==> src/rtl/irig_b_decoder.sv <==
// IRIG-B DC-level decoder: symbol width classification, frame sync and BCD time capture.
// Optional range check of the decoded time fields is enabled by defining IRIG_BCD_CHECK_EN.
module irig_b_decoder #(
    parameter int unsigned TH_1MS  = 125_000,
    parameter int unsigned TH_3MS  = 375_000,
    parameter int unsigned TH_4MS  = 500_000,
    parameter int unsigned TH_6MS  = 750_000,
    parameter int unsigned TH_7MS  = 875_000,
    parameter int unsigned TH_9MS  = 1_125_000,
    parameter int unsigned TO_12MS = 1_500_000
) (
    input  logic       pll_c0,
    input  logic       rst,
    input  logic       b_code_in,
    output logic       sym_valid,
    output logic [7:0] sym_code,
    output logic       locked,
    output logic       frame_valid,
    output logic [6:0] sec_bcd,
    output logic [6:0] min_bcd,
    output logic [5:0] hour_bcd,
    output logic [9:0] day_bcd,
    output logic [7:0] year_bcd,
    output logic       sync_err,
    output logic       bcd_err
);
    localparam logic [7:0] CODE_P = 8'h70;
    localparam logic [7:0] CODE_1 = 8'h31;
    localparam logic [7:0] CODE_0 = 8'h30;
    localparam logic [7:0] CODE_X = 8'h00;
    localparam int STAGES = 1;

    typedef struct packed {
        logic [6:0] sec;
        logic [6:0] min;
        logic [5:0] hour;
        logic [9:0] day;
        logic [7:0] year;
    } irig_time_t;

    typedef enum logic {HUNT, LOCKED} state_t;

    function automatic logic [7:0] classify(input logic [31:0] w);
        if (w >= TH_1MS && w <= TH_3MS)      return CODE_0;
        else if (w >= TH_4MS && w <= TH_6MS) return CODE_1;
        else if (w >= TH_7MS && w <= TH_9MS) return CODE_P;
        else                                 return CODE_X;
    endfunction

    logic              s1, s2, s3, rise, fall, to_hit;
    logic [31:0]       high_cnt, low_cnt, width_q;
    logic [STAGES:0]   vld_pipe, to_pipe;
    logic [7:0]        code_q;
    state_t            state, state_n;
    logic [6:0]        idx, idx_n, idx_nx;
    logic              prev_p, prev_p_n, sync_err_n, frame_done, cap_en, clr_sh;
    logic              ev_sym, ev_to, is_p, is_bit, marker, frame_ok;
    irig_time_t        shadow;

    always_comb begin
        rise   = s2 & ~s3;
        fall   = ~s2 & s3;
        // Fires only on the cycle a counter steps onto the limit, so saturation cannot re-trigger.
        to_hit = (s2 && !rise && high_cnt == TO_12MS - 32'd1) ||
                 (!s2 && !fall && low_cnt == TO_12MS - 32'd1);
    end

    always_ff @(posedge pll_c0) begin
        if (rst) begin
            {s1, s2, s3} <= '0;
            high_cnt     <= '0;
            low_cnt      <= '0;
            width_q      <= '0;
            vld_pipe     <= '0;
            to_pipe      <= '0;
            code_q       <= CODE_X;
        end else begin
            s1 <= b_code_in;
            s2 <= s1;
            s3 <= s2;
            if (rise)                          high_cnt <= 32'd1;
            else if (s2 && high_cnt != TO_12MS) high_cnt <= high_cnt + 32'd1;
            if (fall)                          low_cnt  <= 32'd1;
            else if (!s2 && low_cnt != TO_12MS) low_cnt  <= low_cnt + 32'd1;
            width_q     <= high_cnt;
            vld_pipe[0] <= fall & ~to_hit;
            to_pipe[0]  <= to_hit;
            vld_pipe[1] <= vld_pipe[0];
            to_pipe[1]  <= to_pipe[0];
            if (vld_pipe[0]) code_q <= classify(width_q);
        end
    end

    always_comb begin
        ev_sym = vld_pipe[STAGES];
        ev_to  = to_pipe[STAGES];
        is_p   = (code_q == CODE_P);
        is_bit = (code_q == CODE_0) || (code_q == CODE_1);
        idx_nx = (idx == 7'd99) ? 7'd0 : idx + 7'd1;
        marker = (idx_nx == 7'd0) || ((idx_nx % 7'd10) == 7'd9);
    end

    always_comb begin
        state_n    = state;
        idx_n      = idx;
        prev_p_n   = prev_p;
        sync_err_n = 1'b0;
        frame_done = 1'b0;
        cap_en     = 1'b0;
        clr_sh     = 1'b0;
        case (state)
            HUNT: if (ev_sym) begin
                if (is_p && prev_p) begin
                    state_n  = LOCKED;
                    idx_n    = 7'd0;
                    prev_p_n = 1'b0;
                    clr_sh   = 1'b1;
                end else begin
                    prev_p_n = is_p;
                end
            end
            LOCKED: if (ev_to) begin
                state_n    = HUNT;
                sync_err_n = 1'b1;
                prev_p_n   = 1'b0;
            end else if (ev_sym) begin
                if (marker ? !is_p : !is_bit) begin
                    state_n    = HUNT;
                    sync_err_n = 1'b1;
                    prev_p_n   = is_p;
                end else begin
                    idx_n      = idx_nx;
                    cap_en     = is_bit;
                    frame_done = (idx_nx == 7'd99);
                end
            end
            default: state_n = HUNT;
        endcase
    end

    always_ff @(posedge pll_c0) begin
        if (rst) begin
            state  <= HUNT;
            idx    <= '0;
            prev_p <= 1'b0;
        end else begin
            state  <= state_n;
            idx    <= idx_n;
            prev_p <= prev_p_n;
        end
    end

    assign locked = (state == LOCKED);

`ifdef IRIG_BCD_CHECK_EN
    function automatic logic bcd_ok(input irig_time_t t);
        logic [9:0] d;
        d = 10'(t.day[9:8]) * 10'd100 + 10'(t.day[7:4]) * 10'd10 + 10'(t.day[3:0]);
        return (t.sec[3:0] <= 4'd9) && (t.sec[6:4] <= 3'd5) &&
               (t.min[3:0] <= 4'd9) && (t.min[6:4] <= 3'd5) &&
               (t.hour[3:0] <= 4'd9) &&
               ((t.hour[5:4] <= 2'd1) || (t.hour[5:4] == 2'd2 && t.hour[3:0] <= 4'd3)) &&
               (t.day[3:0] <= 4'd9) && (t.day[7:4] <= 4'd9) &&
               (t.year[3:0] <= 4'd9) && (t.year[7:4] <= 4'd9) &&
               (d >= 10'd1) && (d <= 10'd366);
    endfunction

    always_comb frame_ok = bcd_ok(shadow);

    always_ff @(posedge pll_c0) begin
        if (rst) bcd_err <= 1'b0;
        else     bcd_err <= frame_done & ~frame_ok;
    end
`else
    assign frame_ok = 1'b1;
    assign bcd_err  = 1'b0;
`endif

    always_ff @(posedge pll_c0) begin
        if (rst) begin
            sym_valid   <= 1'b0;
            sym_code    <= CODE_X;
            frame_valid <= 1'b0;
            sync_err    <= 1'b0;
            shadow      <= '0;
            {sec_bcd, min_bcd, hour_bcd, day_bcd, year_bcd} <= '0;
        end else begin
            sym_valid   <= ev_sym;
            if (ev_sym) sym_code <= code_q;
            sync_err    <= sync_err_n;
            frame_valid <= frame_done & frame_ok;
            if (frame_done & frame_ok)
                {sec_bcd, min_bcd, hour_bcd, day_bcd, year_bcd} <= shadow;
            // Data symbols land in the shadow by frame position; unmapped positions are dropped.
            if (clr_sh) shadow <= '0;
            else if (cap_en) begin
                case (idx_nx) inside
                    [7'd1:7'd4]:   shadow.sec[3'(idx_nx - 7'd1)]   <= (code_q == CODE_1);
                    [7'd6:7'd8]:   shadow.sec[3'(idx_nx - 7'd2)]   <= (code_q == CODE_1);
                    [7'd10:7'd13]: shadow.min[3'(idx_nx - 7'd10)]  <= (code_q == CODE_1);
                    [7'd15:7'd17]: shadow.min[3'(idx_nx - 7'd11)]  <= (code_q == CODE_1);
                    [7'd20:7'd23]: shadow.hour[3'(idx_nx - 7'd20)] <= (code_q == CODE_1);
                    [7'd25:7'd26]: shadow.hour[3'(idx_nx - 7'd21)] <= (code_q == CODE_1);
                    [7'd30:7'd33]: shadow.day[4'(idx_nx - 7'd30)]  <= (code_q == CODE_1);
                    [7'd35:7'd38]: shadow.day[4'(idx_nx - 7'd31)]  <= (code_q == CODE_1);
                    [7'd40:7'd41]: shadow.day[4'(idx_nx - 7'd32)]  <= (code_q == CODE_1);
                    [7'd50:7'd53]: shadow.year[3'(idx_nx - 7'd50)] <= (code_q == CODE_1);
                    [7'd55:7'd58]: shadow.year[3'(idx_nx - 7'd51)] <= (code_q == CODE_1);
                    default: ;
                endcase
            end
        end
    end
endmodule

==> config.mk <==
export PLATFORM = asap7
export DESIGN_NAME = irig_b_decoder
export DESIGN_NICKNAME = d
export VERILOG_FILES = /design/src/rtl/irig_b_decoder.sv
export SDC_FILE = /design/constraint.sdc
export NUM_CORES = 1
export LEC_CHECK = 0
export ABC_AREA = 1
export BUFFER_PORTS_ARGS = -buffer_cell BUFx2_ASAP7_75t_R
export CAP_MARGIN = 20
export CORE_ASPECT_RATIO = 1.25
export CORE_MARGIN = 0.5
export CORE_UTILIZATION = 40
export CORNER = BC
export CTS_CLUSTER_DIAMETER = 5
export DETAILED_ROUTE_END_ITERATION = 8
export GPL_TIMING_DRIVEN = 1
export PLACE_DENSITY_LB_ADDON = 0.15
export SLEW_MARGIN = 25
export SYNTH_ARGS = -nofsm -noshare
export SYNTH_HDL_FRONTEND = slang
export SYNTH_SLANG_ARGS = --single-unit
==> constraint.sdc <==
# times in ps, capacitances in fF
create_clock -name pll_c0 -period 470 [get_ports pll_c0]
set_input_delay 23.5 -clock pll_c0 [delete_from_list [all_inputs] [get_ports pll_c0]]
set_output_delay 23.5 -clock pll_c0 [all_outputs]
set_load 2 [all_outputs]
==> impl_metrics.ini, run 1 <==
[drt]
firstDrtPassIters = 4
drc = 0
drt-total-wl_mm = 3.410
vias_per_cell = 6.827
ant_nets = 0
drt_iter0_markers = 253
wire_per_inst_um = 2.017
num_vias = 11540

[synth]
synth_top_area_share_pct = 33.06
ys_seq_elements = 197
async_flop_share_pct = 0
synth-main-ff-cell = DFFHQNx1
netlist_area_sq_um = 173.8
yosysSeqAreaShare_pct = 33.06
synth.area.top_cells = DFFHQNx1, AOI21x1, NOR2x1, INVx1, OA21x2
netlist-cell-type-count = 37
synth_top_area_cell = DFFHQNx1
synthCells = 1470
ys_warn_count = 1
synth.avg_cell_area_sq_um = 0.1182

[sta]
finalCritPeriodShare_pct = 86.95
whs_ps = 10.16
rsz0062_at_grt = no
hold_viol = 0
setup_violations = 0
slew_violations = 0
setup_ws_ps = 61.36
worst_pin_slew_ps = 175.0
totalNegativeSetupSlack_ps = 0
finClkSkew_ps = 5.851
layout_min_cycle_time_ps = 408.6
fmax_mhz = 2447
relSlewSlack_pct = 45.31

[clock_tree]
post-cts-setup-buffers = 0
cts.path.max_buffers = 2
clock_latency_ps = 62
tritoncts = done
clock_sinks = 197
cts_buffers = 17
cts_root_buf = BUFx8
clk_pin_slew_ps = 14
cts_htree_levels = 4

[die]
die_x_um = 19.64
die_h_um = 24.30
dieArea_sq_um = 477.4
io_pins = 54
initial_core_util_pct = 40.29
core_area_sq_um = 431.3
num_rows = 86

[placed_design]
io_buffers = 48
place_hpwl_mm = 2.658
place_ws_ps = 65.32
place.gp.congestion = 0.6266

[power_and_ir_drop]
vdd_drop_max_mv = 3.440
p_per_area_nw_per_um2 = 7338
p_leak_uw = 0.1221

[grt]
grt_first_pass_wirelength_mm = 5.438
first_global_vias = 11000
grt_max_degree = 40
track_usage_pct = 8.951
overflow = 0

[worst_setup_path]
critPathMaxFanout = 11
worstPathArrival_ps = 465
cp.depth = 13
r2r_setup_slack_ps = 61
crit_family = simple AND/OR/NAND/NOR gates
slowest_delay_ps = 61
start_kind = register
critical_path_class = register to register
slowest_stage = DFFHQNx1
path_cells = NOR2x2, AND2x2, NOR2x2, INVx2, AND2x2, INVx1, OA21x2, AOI21x1, NOR3x1, OAI21x1, NOR3x2, NAND3x1, AOI21x1
end_kind = register
r2r-start = idx[3]$_SDFFE_PP0P_
crit_required_ps = 526
cp_num_buf_inv = 2
r2r-end = shadow[16]$_SDFFE_PP0P_
r2r_cells = 13

[layout]
area_growth_pct = 8.675
n_antenna_cell = 0
drive_above_1_share_pct = 21.40
layout.nets = 1509

[min_path]
min_path_cells = 5
hold_start = b_code_in
holdPathEnd = s1$_SDFF_PP0_
holdCritPathClass = input pin to register

[job]
maxCapViolations = 0

[outcome]
status = completed
[layout make-up]
| class | count | area [sq um] |
|---|---|---|
| clock buffer | 20 | 6.094 |
| clock inverter | 12 | 2.697 |
| tie | 5 | 0.2187 |
| inverter | 263 | 11.59 |
| sequential | 197 | 57.45 |
| fill | 2301 | 242.5 |
| multi-input combinational | 949 | 99.95 |
| timing repair buffer | 73 | 5.847 |
| tap | 172 | 5.016 |
[synthesized netlist by cell type, types with 2 or more instances]
library cell and number:
BUFx6f 3, BUFx3 2, AOI211x1 3, AND5x1 17, OR5x1 9, OA211x2 11, AND2x2 67, NOR2x1 160
DFFHQNx1 197, BUFx2 54, NOR3x2 4, INVx1 257, NAND3x1 54, INVx2 6, NAND2x2 4, AND4x1 21
OAI21x1 71, NAND2x1 84, OR4x1 21, AO221x1 2, AND3x1 78, NOR2x2 11, XOR2x2 17, OA21x2 94
AOI21x1 121, OR2x2 2, NOR3x1 6, AO21x1 82, OR3x1 4
[metrics by stage]
stage	instance area (sq um)	util [%]	total power, uW	instances
floorplan	174.0	-	697.9	1474
global placement	179.6	41.64	702.6	1653
detailed placement	179.6	41.64	702.7	1653
CTS	188.9	43.78	1400	1691
global route	188.9	43.78	1419	1691
finish	188.9	43.78	1386	1691
[worst reg2reg max path, stage by stage (launching register included)]
cell,delay [ps]
DFFHQNx1,61
NOR2x2,31
AND2x2,29
NOR2x2,25
INVx2,25
AND2x2,23
INVx1,8
OA21x2,19
AOI21x1,22
NOR3x1,20
OAI21x1,54
NOR3x2,50
NAND3x1,25
AOI21x1,10
[cell families after synthesis]
family | Yosys count | synth area share (%)
AO/OA/AOI/OAI | 387 | 24.00
XOR/XNOR | 18 | 1.661
buffers and inverters | 323 | 9.439
flip-flops | 197 | 33.06
other | 1 | 0.02517
AND/OR/NAND/NOR | 544 | 31.81
[what timing repair did]
| action | in CTS | in global routing |
|---|---|---|
| endpoints found under the hold margin | 12 | 0 |
| gates resized for setup | 0 | 0 |
| hold buffers | 6 | 0 |
[worst max path at each step]
stage / endpoint / slack [ps] / from
floorplan: shadow[16]$_SDFFE_PP0P_ / 121 / idx[4]$_SDFFE_PP0P_
global placement: shadow[16]$_SDFFE_PP0P_ / 70 / idx[3]$_SDFFE_PP0P_
detailed placement: shadow[16]$_SDFFE_PP0P_ / 65 / idx[3]$_SDFFE_PP0P_
CTS: shadow[15]$_SDFFE_PP0P_ / 67 / idx[3]$_SDFFE_PP0P_
global route: shadow[10]$_SDFFE_PP0P_ / 46 / idx[3]$_SDFFE_PP0P_
finish: shadow[16]$_SDFFE_PP0P_ / 61 / idx[3]$_SDFFE_PP0P_
[sequential cells by signal, indices dropped and copies added, names as in the netlist, 2 cells and up]
signal    flops
min_bcd       7
sym_code      3
shadow       38
low_cnt      32
code_q        3
width_q      32
vld_pipe      2
year_bcd      8
hour_bcd      6
idx           7
to_pipe       2
day_bcd      10
sec_bcd       7
high_cnt     32
[report_power, final]
| group | switching [uW] | internal [uW] | leakage, uW |
|---|---|---|---|
| clock | 305 | 398 | 0.00740 |
| combinational | 29.5 | 15.0 | 0.0823 |
| sequential | 2.57 | 636 | 0.0325 |
| total | 337 | 1050 | 0.122 |
[cell usage in the layout (no fill, tap or decap), types with 6 or more instances in the layout]
| master | n |
|---|---|
| OAI21x1 | 71 |
| AND3x1 | 78 |
| INVx2 | 6 |
| OA211x2 | 11 |
| NOR2x1 | 159 |
| OA21x2 | 94 |
| NAND3x1 | 54 |
| BUFx2 | 53 |
| NOR3x1 | 6 |
| OR5x1 | 9 |
| OR4x1 | 21 |
| AND2x2 | 67 |
| AO21x1 | 82 |
| AND4x1 | 21 |
| BUFx3 | 16 |
| NOR2x2 | 12 |
| AND5x1 | 17 |
| BUFx16f | 16 |
| XOR2x2 | 17 |
| INVx1 | 257 |
| AOI21x1 | 121 |
| DFFHQNx1 | 197 |
| NAND2x1 | 84 |
[per-layer routing]
metal / share of wire [%] / global-route usage (%) / wire, um
M2: 38 / 17.96 / 1279
M3: 56 / 20.63 / 1917
M4: 3.7 / 1.638 / 127
M5: 2.6 / 2.726 / 87
M6: 0 / 0 / 0
M7: 0 / 0 / 0
Power figures use the tool's default switching activity.
==> inputs of run 2 (changes only) <==
--- a/config.mk
+++ b/config.mk
@@ -10,7 +10,7 @@
 export CAP_MARGIN = 20
 export CORE_ASPECT_RATIO = 1.25
 export CORE_MARGIN = 0.5
-export CORE_UTILIZATION = 40
+export CORE_UTILIZATION = 62
 export CORNER = BC
 export CTS_CLUSTER_DIAMETER = 5
 export DETAILED_ROUTE_END_ITERATION = 8
==> impl_metrics.ini, run 2 (same netlist as run 1, synthesis figures left out) <==
[layout]
layout_commonest_cell = INVx1
final_util_pct = 66.54
n_antenna_cell = 0
n_fill_cell = 1555
largest_reg_flops = 38
layout.nets = 1501
final_cell_count_no_fill = 1649
final_area_sq_um = 184.8
regMostFlops = shadow
final_cell_mix = INVx1, DFFHQNx1, NOR2x1
area_growth_pct = 6.318
drive_above_1_share_pct = 20.98

[power_and_ir_drop]
p_leak_uw = 0.1189
p_per_area_nw_per_um2 = 6562
vdd_drop_max_mv = 3.328

[die]
num_rows = 69
initial_core_util_pct = 62.59
core_area_sq_um = 277.7
dieArea_sq_um = 315.0
die_x_um = 15.97
io_pins = 54
die_h_um = 19.72

[clock_tree]
cts.path.max_buffers = 2
post-cts-setup-buffers = 0
cts_root_buf = BUFx4
clock_latency_ps = 66
cts_resized = 0
cts_htree_levels = 4
holdBufCountCts = 3
clock_sinks = 197
tritoncts = done
cts_buffers = 17
clk_pin_slew_ps = 17

[drt]
firstDrtPassIters = 4
drt_iter0_markers = 130
num_vias = 11560
drt-total-wl_mm = 2.957
vias_per_cell = 7.012
wire_per_inst_um = 1.793
ant_nets = 0
drc = 0

[sta]
rsz0062_at_grt = no
totalNegativeSetupSlack_ps = 0
finClkSkew_ps = 4.985
layout_min_cycle_time_ps = 419.3
slew_violations = 0
finalCritPeriodShare_pct = 89.22
relSlewSlack_pct = 36.84
fmax_mhz = 2385
worst_pin_slew_ps = 202.1
setup_ws_ps = 50.66
setup_violations = 0
hold_viol = 0

[worst_setup_path]
critical_path_class = register to register
worstPathArrival_ps = 475
path_cells = NOR2x2, AND2x2, NOR2x2, INVx2, AOI21x1, OAI21x1, NOR2x1, NAND2x1, AOI21x1, NOR3x1, OAI21x1, NOR2x2, NAND2x1, OAI21x1, NOR2x2
start_kind = register
crit_end = shadow[32]$_SDFFE_PP0P_
crit_required_ps = 526
end_kind = register
r2r_cells = 15
cpMostUsedCell = NOR2x2
r2r-end = shadow[32]$_SDFFE_PP0P_
slowest_stage = DFFHQNx1
r2r-start = idx[2]$_SDFFE_PP0P_
slowest_delay_ps = 71
r2r_setup_slack_ps = 51
critPathLaunch = idx[2]$_SDFFE_PP0P_
critPathMaxFanout = 11

[placed_design]
io_buffers = 48
place_hpwl_mm = 2.280
placed_area_sq_um = 178.1
place.gp.congestion = 0.5748
placedCellCount = 1613
place_ws_ps = 53.48

[grt]
first_global_vias = 10680
grt_first_pass_wirelength_mm = 4.905
track_usage_pct = 11.62
grt_max_degree = 82
overflow = 0

[job]
maxCapViolations = 0

[min_path]
holdCritPathClass = input pin to register

[outcome]
status = completed
run 2: changes by cell type in the layout (fill, tap and decap cells not counted), moves of 2 or more:
cell	before	now
BUFx10	0	16
BUFx16f	16	0
CKINVDCx5p33	3	1
INVx6	1	4
BUFx3	16	9
run 2: through the flow:
stage,hold WS (ps),power [uW]
CTS,1.220,1217
global placement,32.94,701.8
finish,3.589,1212
global route,1.483,1237
detailed placement,33.04,702.2
floorplan,25.65,697.9
run 2: cell type report:
class	instances	area, sq um	share of cell area [%]
clock buffers	20	3.835	2.075
clock inverters	12	2.537	1.373
inverters	263	11.59	6.274
multi-input cells	949	99.95	54.10
flip-flops and latches	197	57.45	31.09
well taps	138	4.024	2.178
tie cells	5	0.2187	0.1184
repair buffers	65	5.161	2.794
run 2: metal layers:
layer,track usage [%],wire length (um)
M6,0,0
M7,0,0
M3,26.29,1628
M5,2.464,58
M2,25.07,1114
M4,2.076,156
run 2: critical path, delay by kind of cell (launching register included):
| family | cells | cell delay (ps) |
|---|---|---|
| and+or+nand+nor | 9 | 188 |
| DFF | 1 | 71 |
| AOI/OAI and AO/OA | 5 | 115 |
| buffers and inverters | 1 | 21 |
run 2: worst min path at each step:
stage / from / end / slack, ps / cells after the start
4_1_cts: b_code_in / s1$_SDFF_PP0_ / 1 / 5
2_1_floorplan: b_code_in / s1$_SDFF_PP0_ / 26 / 1
6_report: b_code_in / s1$_SDFF_PP0_ / 4 / 5
5_1_grt: b_code_in / s1$_SDFF_PP0_ / 1 / 5
3_3_place_gp: s1$_SDFF_PP0_ / s2$_SDFF_PP0_ / 33 / 1
3_5_place_dp: to_pipe[0]$_SDFF_PP0_ / to_pipe[1]$_SDFF_PP0_ / 33 / 1
run 2: report_power, final:
part | internal (uW) | switching, uW | total, uW
logic | 15.8 | 29.0 | 44.9
registers | 634 | 2.63 | 636
clock network | 253 | 278 | 531
==> inputs of run 3 (changes only) <==
--- a/config.mk
+++ b/config.mk
@@ -15,7 +15,7 @@
 export CTS_CLUSTER_DIAMETER = 5
 export DETAILED_ROUTE_END_ITERATION = 8
 export GPL_TIMING_DRIVEN = 1
-export PLACE_DENSITY_LB_ADDON = 0.15
+export PLACE_DENSITY = 0.82
 export SLEW_MARGIN = 25
 export SYNTH_ARGS = -nofsm -noshare
 export SYNTH_HDL_FRONTEND = slang
==> impl_metrics.ini, run 3 (same netlist as run 1, synthesis figures left out) <==
[drt]
drt-total-wl_mm = 2.954
vias_per_cell = 7.103
wl_m4_um = 181
m3_length_mm = 1.658
wire_per_inst_um = 1.789
num_vias = 11730
drt_iter0_markers = 216
ant_nets = 0
firstDrtPassIters = 4
m2_length_mm = 1.058
drc = 0

[power_and_ir_drop]
p_per_area_nw_per_um2 = 6501
vdd_drop_max_mv = 2.918
p_leak_uw = 0.1191

[layout]
area_growth_pct = 6.427
layout.nets = 1503
n_antenna_cell = 0
final_cell_mix = INVx1, DFFHQNx1, NOR2x1
layout_commonest_cell = INVx1
final_area_sq_um = 184.9
regMostFlops = shadow
largest_reg_flops = 38
n_fill_cell = 1477
drive_above_1_share_pct = 21.08

[sta]
totalNegativeSetupSlack_ps = 0
layout_min_cycle_time_ps = 405.7
relSlewSlack_pct = 45.19
rsz0062_at_grt = no
finClkSkew_ps = 5.217
worst_pin_slew_ps = 175.4
hold_viol = 0
fmax_mhz = 2465
slew_violations = 0
setup_violations = 0
finalCritPeriodShare_pct = 86.32

[grt]
busiest_layer = M3
grt_max_degree = 82
grtUsagem2_pct = 23.91
grt_first_pass_wirelength_mm = 4.933
overflow = 0
grt_use_m4_pct = 2.149
grtUsagem3_pct = 27.12
first_global_vias = 10910
track_usage_pct = 11.62

[die]
num_rows = 69
core_area_sq_um = 277.7
die_x_um = 15.97
dieArea_sq_um = 315.0
io_pins = 54
initial_core_util_pct = 62.59
die_h_um = 19.72

[clock_tree]
clock_latency_ps = 66
tritoncts = done
post-cts-setup-buffers = 0
clock_sinks = 197
cts_buffers = 17
clk_pin_slew_ps = 17
cts_root_buf = BUFx4
cts.path.max_buffers = 2
cts_resized = 0
cts_htree_levels = 4
holdBufCountCts = 3

[placed_design]
place.gp.congestion = 0.5894
io_buffers = 48
placed_area_sq_um = 178.0
place_hpwl_mm = 2.273

[worst_setup_path]
critical_path_class = register to register
worstPathArrival_ps = 460
critPathMaxFanout = 11
end_kind = register
crit_required_ps = 525
start_kind = register

[outcome]
status = completed

[min_path]
holdCritPathClass = input pin to register

[job]
maxCapViolations = 0
run 3: changes by cell type in the layout (fill, tap and decap cells not counted), moves of 2 or more:
| cell | before | now |
|---|---|---|
| CKINVDCx10 | 2 | 0 |
| CKINVDCx8 | 0 | 2 |
| BUFx2 | 52 | 55 |
| BUFx3 | 9 | 11 |
| BUFx4f | 2 | 0 |
| BUFx6f | 4 | 2 |
run 3: final cells by class:
type | instances | area [sq um] | area share, %
Clock inverter | 12 | 2.537 | 1.372
Timing Repair Buffer | 67 | 5.438 | 2.940
Inverter | 263 | 11.59 | 6.267
Multi-Input combinational cell | 949 | 99.95 | 54.04
Tie cell | 5 | 0.2187 | 0.1183
Clock buffer | 20 | 3.747 | 2.026
Tap cell | 138 | 4.024 | 2.176
Sequential cell | 197 | 57.45 | 31.06
run 3: final timing paths:
kind	slack (ps)	start	endpoint	depth (start not counted)
worst max register to register	64	idx[3]$_SDFFE_PP0P_	shadow[32]$_SDFFE_PP0P_	14
worst min-delay path	4	b_code_in	s1$_SDFF_PP0_	5
worst max-delay path	64	idx[3]$_SDFFE_PP0P_	shadow[32]$_SDFFE_PP0P_	14
worst min register to register	33	to_pipe[0]$_SDFF_PP0_	to_pipe[1]$_SDFF_PP0_	1
run 3: critical path, stage by stage (launching register included):
cell	delay, ps
DFFHQNx1	60
NOR2x2	30
AND2x2	28
NOR2x2	24
INVx2	23
AND2x2	22
INVx1	8
OA21x2	19
AOI21x1	20
NOR3x1	18
OAI21x1	54
NOR2x2	34
NAND2x1	20
OAI21x1	12
NOR2x2	9
run 3: per-layer routing:
layer	up-vias	part of all wire, %
M2	6286	36
M4	67	6.1
M5	0	1.9
M1	4866	-
M6	0	0
M3	508	56
M7	-	0
run 3: power breakdown:
group | total [uW] | switching (uW) | internal [uW]
Sequential | 636 | 2.66 | 634
Clock | 522 | 274 | 247
Combinational | 44.2 | 29.0 | 15.1
run 3: stage by stage:
stage / total power, uW / cells / hold WS, ps / utilization, % / setup slack, ps
after floorplan: 697.9 / 1474 / 25.65 / - / 120.8
after global placement: 701.0 / 1613 / 32.98 / 64.10 / 75.72
after CTS: 1207 / 1648 / 2.260 / 66.44 / 73.77
final: 1202 / 1651 / 3.903 / 66.61 / 64.28
after detailed placement: 701.5 / 1613 / 33.02 / 64.10 / 69.76
after global routing: 1227 / 1651 / 0.4172 / 66.61 / 55.06
